$ cat src/rtl/mgr_noc_locl_arb.sv
// Packet-granular round-robin arbiter sharing the manager-local NoC port between
// NUM_REQ local sources, with a one-entry registered output stage.
module mgr_noc_locl_arb #(
   parameter int unsigned NUM_REQ = 4,
   parameter int unsigned DATA_W  = 64,
   parameter int unsigned TYPE_W  = 2,
   parameter int unsigned PTYPE_W = 4,
   parameter int unsigned DEST_W  = 2,
   localparam int unsigned IDX_W  = $clog2(NUM_REQ)
) (
   input  logic                        clk,
   input  logic                        reset_poweron,
   input  logic [NUM_REQ-1:0]          req__arb__valid,
   input  logic [2*NUM_REQ-1:0]        req__arb__cntl,
   output logic [NUM_REQ-1:0]          arb__req__ready,
   input  logic [TYPE_W*NUM_REQ-1:0]   req__arb__type,
   input  logic [PTYPE_W*NUM_REQ-1:0]  req__arb__ptype,
   input  logic [DEST_W*NUM_REQ-1:0]   req__arb__desttype,
   input  logic [NUM_REQ-1:0]          req__arb__pvalid,
   input  logic [DATA_W*NUM_REQ-1:0]   req__arb__data,
   output logic                        locl__noc__dp_valid,
   output logic [1:0]                  locl__noc__dp_cntl,
   input  logic                        noc__locl__dp_ready,
   output logic [TYPE_W-1:0]           locl__noc__dp_type,
   output logic [PTYPE_W-1:0]          locl__noc__dp_ptype,
   output logic [DEST_W-1:0]           locl__noc__dp_desttype,
   output logic                        locl__noc__dp_pvalid,
   output logic [DATA_W-1:0]           locl__noc__dp_data,
   output logic [IDX_W-1:0]            arb__grant_id,
   output logic                        arb__proto_err
);

   typedef enum logic {IDLE, LOCKED} state_t;

   state_t             state, state_nxt;
   logic [IDX_W-1:0]   rr_ptr, rr_ptr_nxt, owner, owner_nxt;
   logic [IDX_W-1:0]   cand_idx, any_idx, sel;
   logic               cand_found, any_found;
   logic               space, grant_ok, take, drop, load, gid_load, err_set;
   logic [1:0]         sel_cntl;

   logic [1:0]         cntl_a  [NUM_REQ];
   logic [TYPE_W-1:0]  type_a  [NUM_REQ];
   logic [PTYPE_W-1:0] ptype_a [NUM_REQ];
   logic [DEST_W-1:0]  dest_a  [NUM_REQ];
   logic [DATA_W-1:0]  data_a  [NUM_REQ];

   function automatic logic [IDX_W-1:0] wrap_inc(input logic [IDX_W-1:0] v);
      return (v == IDX_W'(NUM_REQ - 1)) ? '0 : v + 1'b1;
   endfunction

   always_comb begin
      for (int unsigned k = 0; k < NUM_REQ; k++) begin
         cntl_a[k]  = req__arb__cntl[2*k +: 2];
         type_a[k]  = req__arb__type[TYPE_W*k +: TYPE_W];
         ptype_a[k] = req__arb__ptype[PTYPE_W*k +: PTYPE_W];
         dest_a[k]  = req__arb__desttype[DEST_W*k +: DEST_W];
         data_a[k]  = req__arb__data[DATA_W*k +: DATA_W];
      end
   end

   assign space = !locl__noc__dp_valid || noc__locl__dp_ready;

   // Two rotating searches: SOM-bearing candidates, and any valid requester
   // (the latter only matters when a stray MOM/EOM has to be flushed).
   always_comb begin
      logic [IDX_W-1:0] idx;
      cand_found = 1'b0;
      cand_idx   = '0;
      any_found  = 1'b0;
      any_idx    = '0;
      idx        = '0;
      for (int unsigned k = 0; k < NUM_REQ; k++) begin
         idx = IDX_W'((32'(rr_ptr) + k) % NUM_REQ);
         if (!cand_found && req__arb__valid[idx] && cntl_a[idx][0]) begin
            cand_found = 1'b1;
            cand_idx   = idx;
         end
         if (!any_found && req__arb__valid[idx]) begin
            any_found = 1'b1;
            any_idx   = idx;
         end
      end
   end

   always_comb begin
      state_nxt  = state;
      rr_ptr_nxt = rr_ptr;
      owner_nxt  = owner;
      gid_load   = 1'b0;
      err_set    = 1'b0;
      sel        = (state == LOCKED) ? owner : (cand_found ? cand_idx : any_idx);
      sel_cntl   = cntl_a[sel];
      grant_ok   = reset_poweron && space && (state == LOCKED || any_found);
      arb__req__ready      = '0;
      arb__req__ready[sel] = grant_ok;
      take = grant_ok && req__arb__valid[sel];
      drop = take && (state == IDLE) && !cand_found;
      load = take && !drop;
      if (state == IDLE) begin
         if (take && cand_found) begin
            gid_load = 1'b1;
            if (sel_cntl == 2'b11) begin
               rr_ptr_nxt = wrap_inc(sel);
            end else begin
               state_nxt = LOCKED;
               owner_nxt = sel;
            end
         end
         err_set = drop;
      end else if (take) begin
         err_set = sel_cntl[0];
         if (sel_cntl[1]) begin
            state_nxt  = IDLE;
            rr_ptr_nxt = wrap_inc(owner);
         end
      end
   end

   always_ff @(posedge clk or negedge reset_poweron) begin
      if (!reset_poweron) begin
         state                  <= IDLE;
         rr_ptr                 <= '0;
         owner                  <= '0;
         arb__grant_id          <= '0;
         arb__proto_err         <= 1'b0;
         locl__noc__dp_valid    <= 1'b0;
         locl__noc__dp_cntl     <= '0;
         locl__noc__dp_type     <= '0;
         locl__noc__dp_ptype    <= '0;
         locl__noc__dp_desttype <= '0;
         locl__noc__dp_pvalid   <= 1'b0;
         locl__noc__dp_data     <= '0;
      end else begin
         state  <= state_nxt;
         rr_ptr <= rr_ptr_nxt;
         owner  <= owner_nxt;
         if (gid_load) arb__grant_id <= sel;
         if (err_set) arb__proto_err <= 1'b1;
         if (load) begin
            locl__noc__dp_valid    <= 1'b1;
            locl__noc__dp_cntl     <= sel_cntl;
            locl__noc__dp_type     <= type_a[sel];
            locl__noc__dp_ptype    <= ptype_a[sel];
            locl__noc__dp_desttype <= dest_a[sel];
            locl__noc__dp_pvalid   <= req__arb__pvalid[sel];
            locl__noc__dp_data     <= data_a[sel];
         end else if (space) begin
            locl__noc__dp_valid <= 1'b0;
         end
      end
   end

endmodule

$ cat config.mk
export PLATFORM = ihp-sg13g2
export DESIGN_NAME = mgr_noc_locl_arb
export DESIGN_NICKNAME = d
export VERILOG_FILES = /design/src/rtl/mgr_noc_locl_arb.sv
export SDC_FILE = /design/constraint.sdc
export NUM_CORES = 1
export LEC_CHECK = 0
export BUFFER_PORTS_ARGS = -buffer_cell sg13g2_buf_4
export CORE_UTILIZATION = 30
export DETAILED_ROUTE_END_ITERATION = 6
export HOLD_SLACK_MARGIN = 0.02
export PLACE_DENSITY_LB_ADDON = 0.1
export SETUP_SLACK_MARGIN = 0.5
export SLEW_MARGIN = 20
export SYNTH_ARGS = -nofsm -noshare
export SYNTH_HDL_FRONTEND = slang
export SYNTH_SLANG_ARGS = --single-unit
$ cat constraint.sdc
create_clock -name clk -period 2.86 [get_ports clk]
set_clock_uncertainty 0.15 [all_clocks]
set_input_delay 0.143 -clock clk [delete_from_list [all_inputs] [get_ports clk]]
set_output_delay 0.143 -clock clk [all_outputs]
set_load 0.1 [all_outputs]
== Yosys cells after proc, flatten, opt, wreduce, memory -nomap -nowiden ==
Cells that the tools add are included.
Storage, ports and cells
  register bits: 84
  input bits: 307
  output and inout bits: 83
Cells by class
  $add $sub $neg: 5
  $lt $le $gt $ge: 11
  equal/unequal tests: 5
  multiplexer cells: 77
  bitwise operators: 8
  reductions and logical operators: 34
Operator list (count)
  $bmux W64 S2: 1
  $mux W64: 2
  $mux W2: 23
  $mux W1: 34
  $bmux W2 S2: 7
  $logic_and A1 B1 Y1: 18
  $ge A3 B3 Y1 const B: 5
  $lt A2 B3 Y1 const B: 5
  $not A2 Y3: 5
  $bmux W1 S2: 6
  $logic_not A1 Y1: 9
  $bmux W4 S2: 1
  $mux W4: 2
  $add A2 B1 Y2 const B: 3
  $eq A2 B2 Y1 const B: 3
  $reduce_bool A2 Y1: 3
  $add A2 B2 Y2 const B: 2
  $and A4 B4 Y4: 1
  $ne A2 B1 Y1 const B: 2
  $reduce_and A4 Y1: 1
  $reduce_and A3 Y1: 1
  $demux W1 S2: 1
  $ge A2 B1 Y1 const B: 1
  $logic_or A1 B1 Y1: 2
  $not A1 Y1: 2

== Longest topological paths before layout ==
Gate-level depths: netlist of the first run.
  depth in word-level cells: 28
  gate-level depth with buffers: 15
  depth with buffers taken out: 8

== Worst setup path before layout of the first run ==
OpenSTA, ideal clock, no wires.
  path type: reg-to-output
  start: reg rr_ptr[0]
  end: out arb__req__ready[1]
  data arrival time: 2.371 ns
  setup slack: 0.196 ns
  cell stages (with the launch flop): 12
  path buffers: 4
  cell sequence: dfrbpq_1 > buf_8 > mux4_1 > nand2b_1 > a221oi_1 > o21ai_1 > a22oi_1 > buf_2 > buf_8 > buf_2 > inv_1 > nor3_1
On the way
  word-level cells in the longest chain between the ends: 25
  elaborated cells between the ends (all ways): 69
RTL lines
  start: declaration: RTL line 36  | logic [IDX_W-1:0] rr_ptr, rr_ptr_nxt, owner, owner_nxt;
  start signal: assignment: RTL line 136  | rr_ptr <= rr_ptr_nxt;
  $not A2 Y3 (implied by the code): RTL line 75  | if (!cand_found && req__arb__valid[idx] && cntl_a[idx][0]) begin
  $bmux W2 S2: RTL line 75
  $mux W1 (implied by the code) (2 in series): RTL line 75
  $logic_and A1 B1 Y1: RTL line 75
  $mux W1: RTL line 75
  $logic_not A1 Y1: RTL line 75
  $logic_and A1 B1 Y1 (2 in series): RTL line 75
  $mux W1: RTL line 75
  [... 5 more ...]
  $logic_and A1 B1 Y1 (2 in series): RTL line 75
  $mux W2 / $mux W1 (equally long branches): RTL line 75
  $mux W2 (2 in series): RTL line 92  | sel = (state == LOCKED) ? owner : (cand_found ? cand_idx : any_idx);
  $lt A2 B3 Y1 (implied by the code) / $ge A2 B1 Y1 (equally long branches): RTL line 96  | arb__req__ready[sel] = grant_ok;
  $logic_and A1 B1 Y1 (implied by the code): RTL line 96
  $mux W1 (implied by the code): RTL line 96
  $demux W1 S2: RTL line 96
  $and A4 B4 Y4 (no source line) (*)
  end: declaration: RTL line 15  | output logic [NUM_REQ-1:0] arb__req__ready,
Every way passes the cells marked *; elsewhere a longest branch is shown, timed or not. The select of a mux whose other input is x is not followed.

== Worst setup path after layout of the first run ==
  start: reg rr_ptr[0]
  end: out arb__req__ready[0]
Same word-level chain as after synthesis.

==> results.py, run 1 <==
metrics = {
    "setup_path": {
        "r2r-start": "rr_ptr[0]",
        "rrSetupSlack_ns": 0.60,
        "required_ns": 2.57,
        "r2r-end": "locl__noc__dp_data[20]",
        "setup.worst_path.end": "arb__req__ready[0]",
        "crit_start": "rr_ptr[0]",
        "worstSetupStartpointType": "register",
        "cp.arrival_ns": 1.98,
        "worstSetupPathType": "register to output port",
        "critPathMaxFanout": 8,
        "cp-end-kind": "output port",
        "reg2reg_depth": 10,
    },
    "global_route": {
        "grt_max_degree": 17,
        "grt_pass1_vias": 5759,
        "overflow": 0,
        "grtUsageTotal": 0.0916,
        "grt_pass1_wl_mm": 48.0,
        "antenna_found_initial": 0,
    },
    "timing": {
        "rsz0062_at_grt": "true",
        "whs_ns": 0.0509,
        "setup_viol": 0,
        "finalCriticalPeriod_ns": 2.27,
        "relSlewSlack": 0.904,
        "max_freq_mhz": 440,
        "setup_tns_ns": 0,
        "worstMarginPinSlew_ns": 0.240,
        "setup_ws_ns": 0.586,
        "drv_fanout": 1,
        "fin_crit_sh": 0.795,
        "hold_violations": 0,
        "slew_viol_final": 0,
    },
    "final_layout": {
        "n_fill_cell": 1818,
        "utilization": 0.506,
        "seqCellArea_mm2": 0.00412,
        "diodes": 0,
        "multi_input_comb_area_mm2": 0.00548,
        "syn2layout_area_growth_pct": 65.3,
        "drive_gt1_frac": 0.538,
        "fin_nets": 1133,
    },
    "yosys": {
        "synth_cells": 375,
        "yosysUniqueCellTypes": 29,
        "synth-seq-cells": 84,
        "synth_warnings": 1,
        "synth_nets": 682,
        "syn_area_mm2": 0.0103,
        "yosysSeqAreaShare": 0.400,
        "syn_avg_cell_area_um2": 27.4,
    },
    "floorplan": {
        "start_util": 0.306,
        "tapCellCount": 0,
        "core-area_mm2": 0.0335,
        "die_h_um": 220,
        "die_w_um": 220,
        "die-area_mm2": 0.0484,
        "rows": 48,
        "pin_count": 390,
    },
    "clock_tree": {
        "cts.sink_count": 84,
        "insertion_delay_ns": 0.29,
        "cts_tree": "built",
        "h-tree-depth": 4,
        "root_buffer": "buf_8",
        "clk_path_buf_depth": 2,
        "cts_buffers": 17,
        "clkTransAtPathRegs_ns": 0.03,
    },
    "detailed_routing": {
        "drc_errors": 0,
        "ant_nets": 0,
        "routedWlPerCell_um": 41.4,
        "vias": 4995,
        "via_per_inst": 5.97,
        "drt_pass1_iterations": 4,
        "drt_iter0_markers": 231,
        "drt_wl_total_mm": 34.6,
    },
    "min_path": {
        "hp-class": "input port to register",
        "hold-path-cell-count": 3,
    },
    "run_status": {
        "violations": "fanout limit",
        "status": "finished, violations left",
    },
    "placed_design": {
        "gp_congestion": 0.667,
        "dp_hpwl_mm": 30.1,
        "preCtsSetupSlack_ns": 0.231,
        "port_buffers": 389,
    },
    "flow_run": {
        "drv_cap": 0,
    },
}
## final cells by class
type / instances / share of cell area
clock buffer: 17 / 0.0441
inverter: 7 / 0.00224
sequential: 84 / 0.243
multi-input combinational: 241 / 0.322
timing repair buffer: 475 / 0.385
clock inverter: 12 / 0.00385
## registers in the layout (all words and copies together), names as in the netlist
signal / count
locl__noc__dp_data: 64
locl__noc__dp_ptype: 4
arb__grant_id: 2
locl__noc__dp_cntl: 2
locl__noc__dp_desttype: 2
locl__noc__dp_type: 2
owner: 2
rr_ptr: 2
arb__proto_err: 1
locl__noc__dp_pvalid: 1
locl__noc__dp_valid: 1
state: 1
## cells by family (layout without fill, tap and decap cells)
| kind of cell | Yosys count | in the layout | synth area share |
|---|---|---|---|
| multiplexers | 167 | 167 | 0.462 |
| flip-flops | 84 | 84 | 0.400 |
| AND/OR/NAND/NOR | 50 | 50 | 0.0452 |
| buffers and inverters | 50 | 511 | 0.0683 |
| AO/OA/AOI/OAI | 23 | 23 | 0.0226 |
| XOR/XNOR | 1 | 1 | 0.00141 |
## layer usage
layer / wire length, um / track usage / share of wire / vias to the layer above
Metal5: 14 / 0 / 0.00040 / -
Metal4: 290 / 0 / 0.0084 / 3
Metal3: 16600 / 0.156 / 0.48 / 47
Metal2: 17700 / 0.215 / 0.51 / 2384
Metal1: - / - / - / 2561
## cell usage in the layout, fill, tap and decap left out, types with 3 or more instances in the layout
cell type / count
o21ai_1: 11
dfrbpq_1: 82
nand2b_1: 11
a22oi_1: 3
nand2_1: 12
mux2_1: 81
nand2_2: 3
a21oi_1: 5
buf_16: 16
buf_1: 48
mux4_1: 86
and2_1: 5
buf_2: 18
buf_4: 398
buf_8: 10
inv_1: 19
nand3_1: 3
## how the worst min path moves through the flow
| stage | start | slack (ns) | end |
|---|---|---|---|
| 6_report | req__arb__data[90] | 0.05 | locl__noc__dp_data[26] |
| 5_1_grt | req__arb__data[0] | 0.02 | locl__noc__dp_data[0] |
| 4_1_cts | req__arb__data[90] | 0.02 | locl__noc__dp_data[26] |
| 3_5_place_dp | arb__grant_id[0] | 0.13 | arb__grant_id[0] |
| 3_3_place_gp | arb__proto_err | 0.13 | arb__proto_err |
| 2_1_floorplan | reset_poweron | 0.09 | arb__grant_id[0] |
## cell usage after synthesis
cell       n  area (um^2)
a22oi_1    3         32.5
and4_1     2         29.0
nand3_1    3         27.2
xor2_1     1         14.5
buf_2     17          154
a21oi_1    5         45.4
o21ai_1   11         99.8
inv_1      7         38.1
a221oi_1   2         29.0
nand4_1    1         10.9
nand2_1   12         87.1
a21o_1     2         25.4
buf_1     11         79.8
buf_16     6          272
and2_1     5         45.4
or3_1      2         25.4
nor2_1     3         21.8
mux2_1    81         1470
nand2_2    3         32.7
nand3b_1   1         12.7
nor3_1     2         18.1
nor2b_1    2         18.1
dfrbpq_1  84         4120
and3_1     2         25.4
nor4_1     1         10.9
buf_4      6         87.1
nand2b_1  11         99.8
mux4_1    86         3280
buf_8      3         70.8
## repair_timing
action                                  4_1_cts  5_1_grt
pin swaps                                     0        4
hold endpoints to repair                      6        0
setup buffers                                 4       12
endpoints found under the setup margin       85       76
resized for setup                            22       20
hold buffers                                  2        0
## metrics by stage
stage / std cells / area, um^2
final: 836 / 17000
after global routing: 836 / 17000
after global placement: 789 / 15800
after detailed placement: 789 / 15800
after CTS: 824 / 16800
after floorplan: 375 / 10300
## critical path: stages, from the launching register on
cell and delay [ns]:
dfrbpq_2 0.23, buf_4 0.13, buf_4 0.11, buf_2 0.11, mux4_1 0.14, a21o_1 0.12, a221oi_1 0.15, a22oi_1 0.11
buf_2 0.14, buf_8 0.10, buf_1 0.09, nor3_2 0.13, buf_8 0.14
Power of run 1 is not shown: default switching activity piles up to over one toggle a cycle in this logic, so the estimate is an artifact.
==> inputs of run 2 (changes only) <==
--- a/config.mk
+++ b/config.mk
@@ -5,6 +5,7 @@
 export SDC_FILE = /design/constraint.sdc
 export NUM_CORES = 1
 export LEC_CHECK = 0
+export ABC_AREA = 1
 export BUFFER_PORTS_ARGS = -buffer_cell sg13g2_buf_4
 export CORE_UTILIZATION = 30
 export DETAILED_ROUTE_END_ITERATION = 6
==> constraint.sdc (replaced) <==
create_clock -name clk -period 1.9 [get_ports clk]
set_clock_uncertainty 0.15 [all_clocks]
set_input_delay 0.095 -clock clk [delete_from_list [all_inputs] [get_ports clk]]
set_output_delay 0.095 -clock clk [all_outputs]
set_load 0.1 [all_outputs]
==> run 2 against run 1 <==
Effect of this change:
- the run ends with fanout limit, setup timing unresolved
- die area down 4.4%
- worst setup slack got worse by 1.2 ns
- critical path depth increased by 11
- sequential cell count unchanged
- first-iteration DRC count increased to 2.6 times the previous value
- final cell count rose by 84%
- via count up 77%
- core utilization rose by 24 points
- synthesized cell count grew 81%
- global-route usage rose by 4.0 points
- highest routed layer is now Metal4
==> results.py, run 2 <==
metrics = {
    "clock_tree": {
        "insertion_delay_ns": 0.30,
        "cts.sink_count": 84,
        "root_buffer": "buf_8",
        "clk_path_buf_depth": 2,
        "cts_buffers": 17,
        "cts_tree": "built",
        "h-tree-depth": 4,
        "clkTransAtPathRegs_ns": 0.03,
    },
    "flow_run": {
        "drv_cap": 0,
    },
    "floorplan": {
        "start_util": 0.305,
        "core-area_mm2": 0.0319,
        "die_w_um": 215,
        "die_h_um": 215,
        "die-area_mm2": 0.0463,
        "pin_count": 390,
        "tapCellCount": 0,
        "rows": 47,
    },
    "detailed_routing": {
        "highest_layer": "Metal4",
        "drt_iter0_markers": 599,
        "wl_metal2_mm": 25.8,
        "route.metal4.wl_mm": 3.98,
        "dr_wl_metal3_mm": 21.2,
        "drc_errors": 0,
        "ant_nets": 0,
        "routedWlPerCell_um": 33.1,
        "drt_wl_total_mm": 51.0,
        "vias": 8849,
        "drt_pass1_iterations": 5,
        "via_per_inst": 5.74,
    },
    "yosys": {
        "synth.most_common_cell": "a22oi_1",
        "synth_top_area_share": 0.423,
        "synth_warnings": 1,
        "synth_cells": 677,
        "synth_top_area_cell": "dfrbpq_1",
        "synthTopCellsByArea": "dfrbpq_1 42%, a22oi_1 16%, a21oi_1 7.5%, and2_1 7.1%, nor2_1 6.9%",
        "syn_avg_cell_area_um2": 14.4,
        "ys_top_cells_by_count": "146 x a22oi_1, 93 x nor2_1, 84 x dfrbpq_1",
        "yosysUniqueCellTypes": 26,
        "syn_area_mm2": 0.00974,
        "synth_nets": 984,
        "yosysSeqAreaShare": 0.423,
        "synth-seq-cells": 84,
        "synth_ff_type": "dfrbpq_1",
    },
    "final_layout": {
        "diodes": 0,
        "drive_gt1_frac": 0.400,
        "fin_nets": 1838,
        "largest_reg_flops": 64,
        "n_fill_cell": 1191,
        "syn2layout_area_growth_pct": 145,
        "regMostFlops": "locl__noc__dp_data",
        "utilization": 0.749,
        "reg_top3": "locl__noc__dp_data x64, locl__noc__dp_ptype x4",
        "final_cell_mix": "398 x buf_4, 292 x dlygate4sd3_1, 146 x a22oi_1",
        "layout_commonest_cell": "buf_4",
    },
    "timing": {
        "worstMarginPinSlew_ns": 0.234,
        "hold_violations": 0,
        "setup_ws_ns": -0.608,
        "finalCriticalPeriod_ns": 2.51,
        "max_freq_mhz": 399,
        "relSlewSlack": 0.906,
        "slew_viol_final": 0,
        "setup_viol": 88,
        "fin_crit_sh": 1.32,
        "drv_fanout": 1,
        "setup_tns_ns": -48.05,
        "rsz0062_at_grt": "true",
    },
    "setup_path": {
        "required_ns": 1.92,
        "reg2reg_depth": 23,
        "crit_start": "rr_ptr[0]",
        "worstSetupPathType": "register to register",
        "worstSetupStartpointType": "register",
        "cp.arrival_ns": 2.53,
        "r2r-end": "locl__noc__dp_data[37]",
        "rrSetupSlack_ns": -0.61,
        "r2r-start": "rr_ptr[0]",
        "critPathMaxFanout": 7,
        "cp-end-kind": "register",
    },
    "global_route": {
        "antenna_found_initial": 0,
        "grt_pass1_vias": 8692,
        "grtUsageTotal": 0.132,
        "overflow": 0,
        "grt_max_degree": 17,
        "grt_pass1_wl_mm": 67.2,
    },
    "min_path": {
        "hp-class": "input port to register",
        "hp-start": "req__arb__data[137]",
        "min_to": "locl__noc__dp_data[9]",
        "hold-path-cell-count": 4,
    },
    "placed_design": {
        "port_buffers": 389,
        "dp_hpwl_mm": 32.0,
        "gp_congestion": 0.631,
        "preCtsSetupSlack_ns": -0.835,
    },
    "run_status": {
        "status": "finished, violations left",
        "violations": "fanout limit, setup timing",
    },
}
[run 2: area by class of cell]
| cell class | count | area, um^2 | area share |
|---|---|---|---|
| multi-input combinational | 514 | 5050 | 0.211 |
| timing repair buffer | 891 | 13800 | 0.576 |
| clock buffer | 17 | 749 | 0.0314 |
| inverter | 23 | 145 | 0.00608 |
| clock inverter | 12 | 65.3 | 0.00273 |
| sequential | 84 | 4120 | 0.172 |
[run 2: logic make-up (layout without fill, tap and decap cells)]
group           after synthesis  after routing  share of synthesized area
compound gates              236            236                      0.247
xor+xnor                      1              1                    0.00149
buf+inv                      79            943                     0.0947
flops                        84             84                      0.423
mux                           1              1                    0.00186
simple gates                276            276                      0.232
[run 2: metrics by stage]
| stage | area, um^2 | hold slack, ns | std cells |
|---|---|---|---|
| 2_1_floorplan | 9810 | 0.0420 | 677 |
| 4_1_cts | 22600 | -0.0414 | 1490 |
| 3_5_place_dp | 16900 | 0.142 | 1200 |
| 5_1_grt | 23900 | 0.0289 | 1541 |
| 6_report | 23900 | 0.0313 | 1541 |
| 3_3_place_gp | 16900 | 0.136 | 1199 |
[run 2: routing by layer]
layer   vias up  global-route usage
Metal1     4191                   -
Metal2     4197               0.325
Metal3      461               0.205
Metal4        0             0.00942
Metal5        -                   0
[run 2: worst max-delay path: stages, from the launching register on]
cell	delay, ns
dfrbpq_2	0.23
xnor2_1	0.10
buf_2	0.12
buf_2	0.09
nand2_1	0.05
nand2_1	0.04
nand3_1	0.12
nand3_1	0.11
nand3_1	0.11
buf_1	0.08
o21ai_1	0.11
nor2_1	0.05
nor2b_1	0.06
buf_2	0.11
buf_2	0.10
buf_8	0.07
nand2_2	0.05
inv_1	0.05
buf_8	0.09
buf_8	0.09
buf_2	0.10
a22oi_1	0.12
and2_1	0.11
a21oi_1	0.06
[run 2: how the worst max path moves through the flow]
| stage | endpoint | cells past startpoint |
|---|---|---|
| after global placement | locl__noc__dp_data[19] | 22 |
| final | locl__noc__dp_data[37] | 23 |
| after CTS | arb__req__ready[2] | 22 |
| after global routing | locl__noc__dp_data[63] | 21 |
| after floorplan | locl__noc__dp_ptype[1] | 23 |
| after detailed placement | locl__noc__dp_data[54] | 26 |
[run 2: timing repair]
action	CTS	global route
endpoints found under the setup margin	88	88
setup buffers	12	8
hold endpoints to repair	77	43
hold buffers	249	43
pin swaps	15	16
resized for setup	92	68
Power of run 2 is left out for the same reason.
==> inputs of run 3 (changes only) <==
--- a/config.mk
+++ b/config.mk
@@ -6,9 +6,9 @@
 export NUM_CORES = 1
 export LEC_CHECK = 0
 export ABC_AREA = 1
-export BUFFER_PORTS_ARGS = -buffer_cell sg13g2_buf_4
 export CORE_UTILIZATION = 30
 export DETAILED_ROUTE_END_ITERATION = 6
+export DONT_BUFFER_PORTS = 1
 export HOLD_SLACK_MARGIN = 0.02
 export PLACE_DENSITY_LB_ADDON = 0.1
 export SETUP_SLACK_MARGIN = 0.5
==> constraint.sdc (replaced) <==
create_clock -name clk -period 3.1 [get_ports clk]
set_clock_uncertainty 0.15 [all_clocks]
set_input_delay 0.155 -clock clk [delete_from_list [all_inputs] [get_ports clk]]
set_output_delay 0.155 -clock clk [all_outputs]
set_load 0.1 [all_outputs]
==> run 3 against run 2 <==
Effect of this change:
- sequential cell count stayed put
- first-iteration DRC count is 19% lower
- register-to-register slack better by 1.0 ns
- clock-buffer cell count stayed put
- final cell count is 28% lower
- non-clock buffer count is 432 lower
- critical path depth is 2 higher
- largest cell class unchanged
- maximum frequency is 6.6% lower
- routed wire length is 16% lower
- the run ends with fanout limit unresolved
- highest routed layer is now Metal5
- die area stayed put
==> results.py, run 3 (synthesis results as in run 2) <==
metrics = {
    "run_status": {
        "status": "finished, violations left",
        "violations": "fanout limit",
    },
    "placed_design": {
        "port_buffers": 0,
        "gp_congestion": 0.647,
        "dp_hpwl_mm": 25.4,
        "dpl-instance-area_mm2": 0.00989,
        "dp_cells": 710,
    },
    "detailed_routing": {
        "route.metal4.wl_mm": 3.17,
        "drt_iter0_markers": 488,
        "dr_wl_metal3_mm": 18.6,
        "drc_errors": 0,
        "via_per_inst": 6.62,
        "ant_nets": 0,
        "drt_wl_total_mm": 42.8,
        "wl_metal2_mm": 20.8,
        "drt_pass1_iterations": 7,
        "routedWlPerCell_um": 38.5,
        "vias": 7358,
    },
    "final_layout": {
        "regMostFlops": "locl__noc__dp_data",
        "syn2layout_area_growth_pct": 89.6,
        "final_cell_mix": "284 x dlygate4sd3_1, 146 x a22oi_1, 82 x dfrbpq_1",
        "layout_commonest_cell": "dlygate4sd3_1",
        "fin_nets": 1406,
        "drive_gt1_frac": 0.246,
        "stdcell_count": 1112,
        "n_fill_cell": 1551,
        "largest_reg_flops": 64,
        "stdcell_area_mm2": 0.0185,
        "reg_top3": "locl__noc__dp_data x64, locl__noc__dp_ptype x4",
        "utilization": 0.579,
    },
    "clock_tree": {
        "insertion_delay_ns": 0.29,
        "clk_path_buf_depth": 2,
        "clkTransAtPathRegs_ns": 0.03,
        "cts.sink_count": 84,
        "cts_buffers": 17,
        "root_buffer": "buf_8",
        "cts_tree": "built",
        "h-tree-depth": 4,
    },
    "timing": {
        "setup_viol": 0,
        "relSlewSlack": 0.804,
        "hold_violations": 0,
        "finalCriticalPeriod_ns": 2.69,
        "slew_viol_final": 0,
        "worstMarginPinSlew_ns": 0.491,
        "drv_fanout": 2,
        "setup_tns_ns": 0,
        "rsz0062_at_grt": "true",
        "fin_crit_sh": 0.866,
        "max_freq_mhz": 372,
    },
    "setup_path": {
        "slowest_delay_ns": 0.22,
        "required_ns": 3.12,
        "r2r-start": "rr_ptr[0]",
        "worstSetupPathType": "register to register",
        "r2r-end": "locl__noc__dp_data[32]",
        "worstSetupStartpointType": "register",
        "critPathMaxFanout": 8,
        "setup.worst_path.end": "locl__noc__dp_data[32]",
        "cp.arrival_ns": 2.71,
        "crit_start": "rr_ptr[0]",
        "rrSetupSlack_ns": 0.41,
        "cpMostUsedCell": "nand2_2",
        "crit_slowest_cell": "dfrbpq_2",
        "cp-end-kind": "register",
        "reg2reg_depth": 25,
    },
    "floorplan": {
        "start_util": 0.305,
        "die-area_mm2": 0.0463,
        "die_w_um": 215,
        "core-area_mm2": 0.0319,
        "die_h_um": 215,
        "pin_count": 390,
        "rows": 47,
        "tapCellCount": 0,
    },
    "flow_run": {
        "drv_cap": 0,
    },
    "global_route": {
        "antenna_found_initial": 0,
        "grtUsageTotal": 0.0956,
        "overflow": 0,
        "grt_pass1_wl_mm": 48.9,
        "grt_max_degree": 86,
        "grt_pass1_vias": 6240,
    },
    "min_path": {
        "hp-class": "input port to register",
    },
}
-- run 3: what timing repair did --
| item | in CTS | in global routing |
|---|---|---|
| setup buffers | 28 | 45 |
| hold buffers | 154 | 143 |
| pin swaps | 7 | 25 |
| gates resized for setup | 38 | 297 |
| setup endpoints to repair | 88 | 88 |
| endpoints found under the hold margin | 160 | 153 |
-- run 3: per-layer routing --
layer | up-vias | share of wire | GRT usage
Metal5 | - | 0.0047 | 0
Metal4 | 18 | 0.074 | 0.00228
Metal3 | 478 | 0.43 | 0.162
Metal2 | 3524 | 0.49 | 0.224
Metal1 | 3338 | - | -
-- run 3: worst max-delay path: cells and delay by family (launching register included) --
family | cells | cell delay (ns)
compound gates | 2 | 0.17
flops | 1 | 0.22
simple gates | 12 | 1.03
buf+inv | 11 | 0.98
-- run 3: metrics by stage --
stage	hold slack [ns]	setup WS, ns
3_3_place_gp	0.136	0.169
5_1_grt	0.0497	0.278
6_report	0.0229	0.415
4_1_cts	-0.193	0.503
3_5_place_dp	0.141	0.0186
2_1_floorplan	0.102	0.594
-- run 3: how the worst min path moves through the flow --
stage / end / from / depth (start not counted)
final: locl__noc__dp_cntl[0] / req__arb__cntl[0] / 6
after CTS: locl__noc__dp_data[28] / reset_poweron / 0
after global placement: locl__noc__dp_data[31] / reset_poweron / 0
after detailed placement: locl__noc__dp_data[31] / reset_poweron / 0
after floorplan: arb__grant_id[0] / reset_poweron / 0
after global routing: locl__noc__dp_cntl[0] / req__arb__cntl[0] / 6
-- run 3: area by class of cell --
class                   instances  area (um^2)  area share
multi-input cells             514         5280       0.286
flip-flops and latches         84         4120       0.223
diodes                          3         16.3    0.000885
repair buffers                459         8080       0.437
clock inverters                12         65.3     0.00354
inverters                      23          158     0.00855
clock buffers                  17          749      0.0406
Power of run 3 is left out for the same reason.
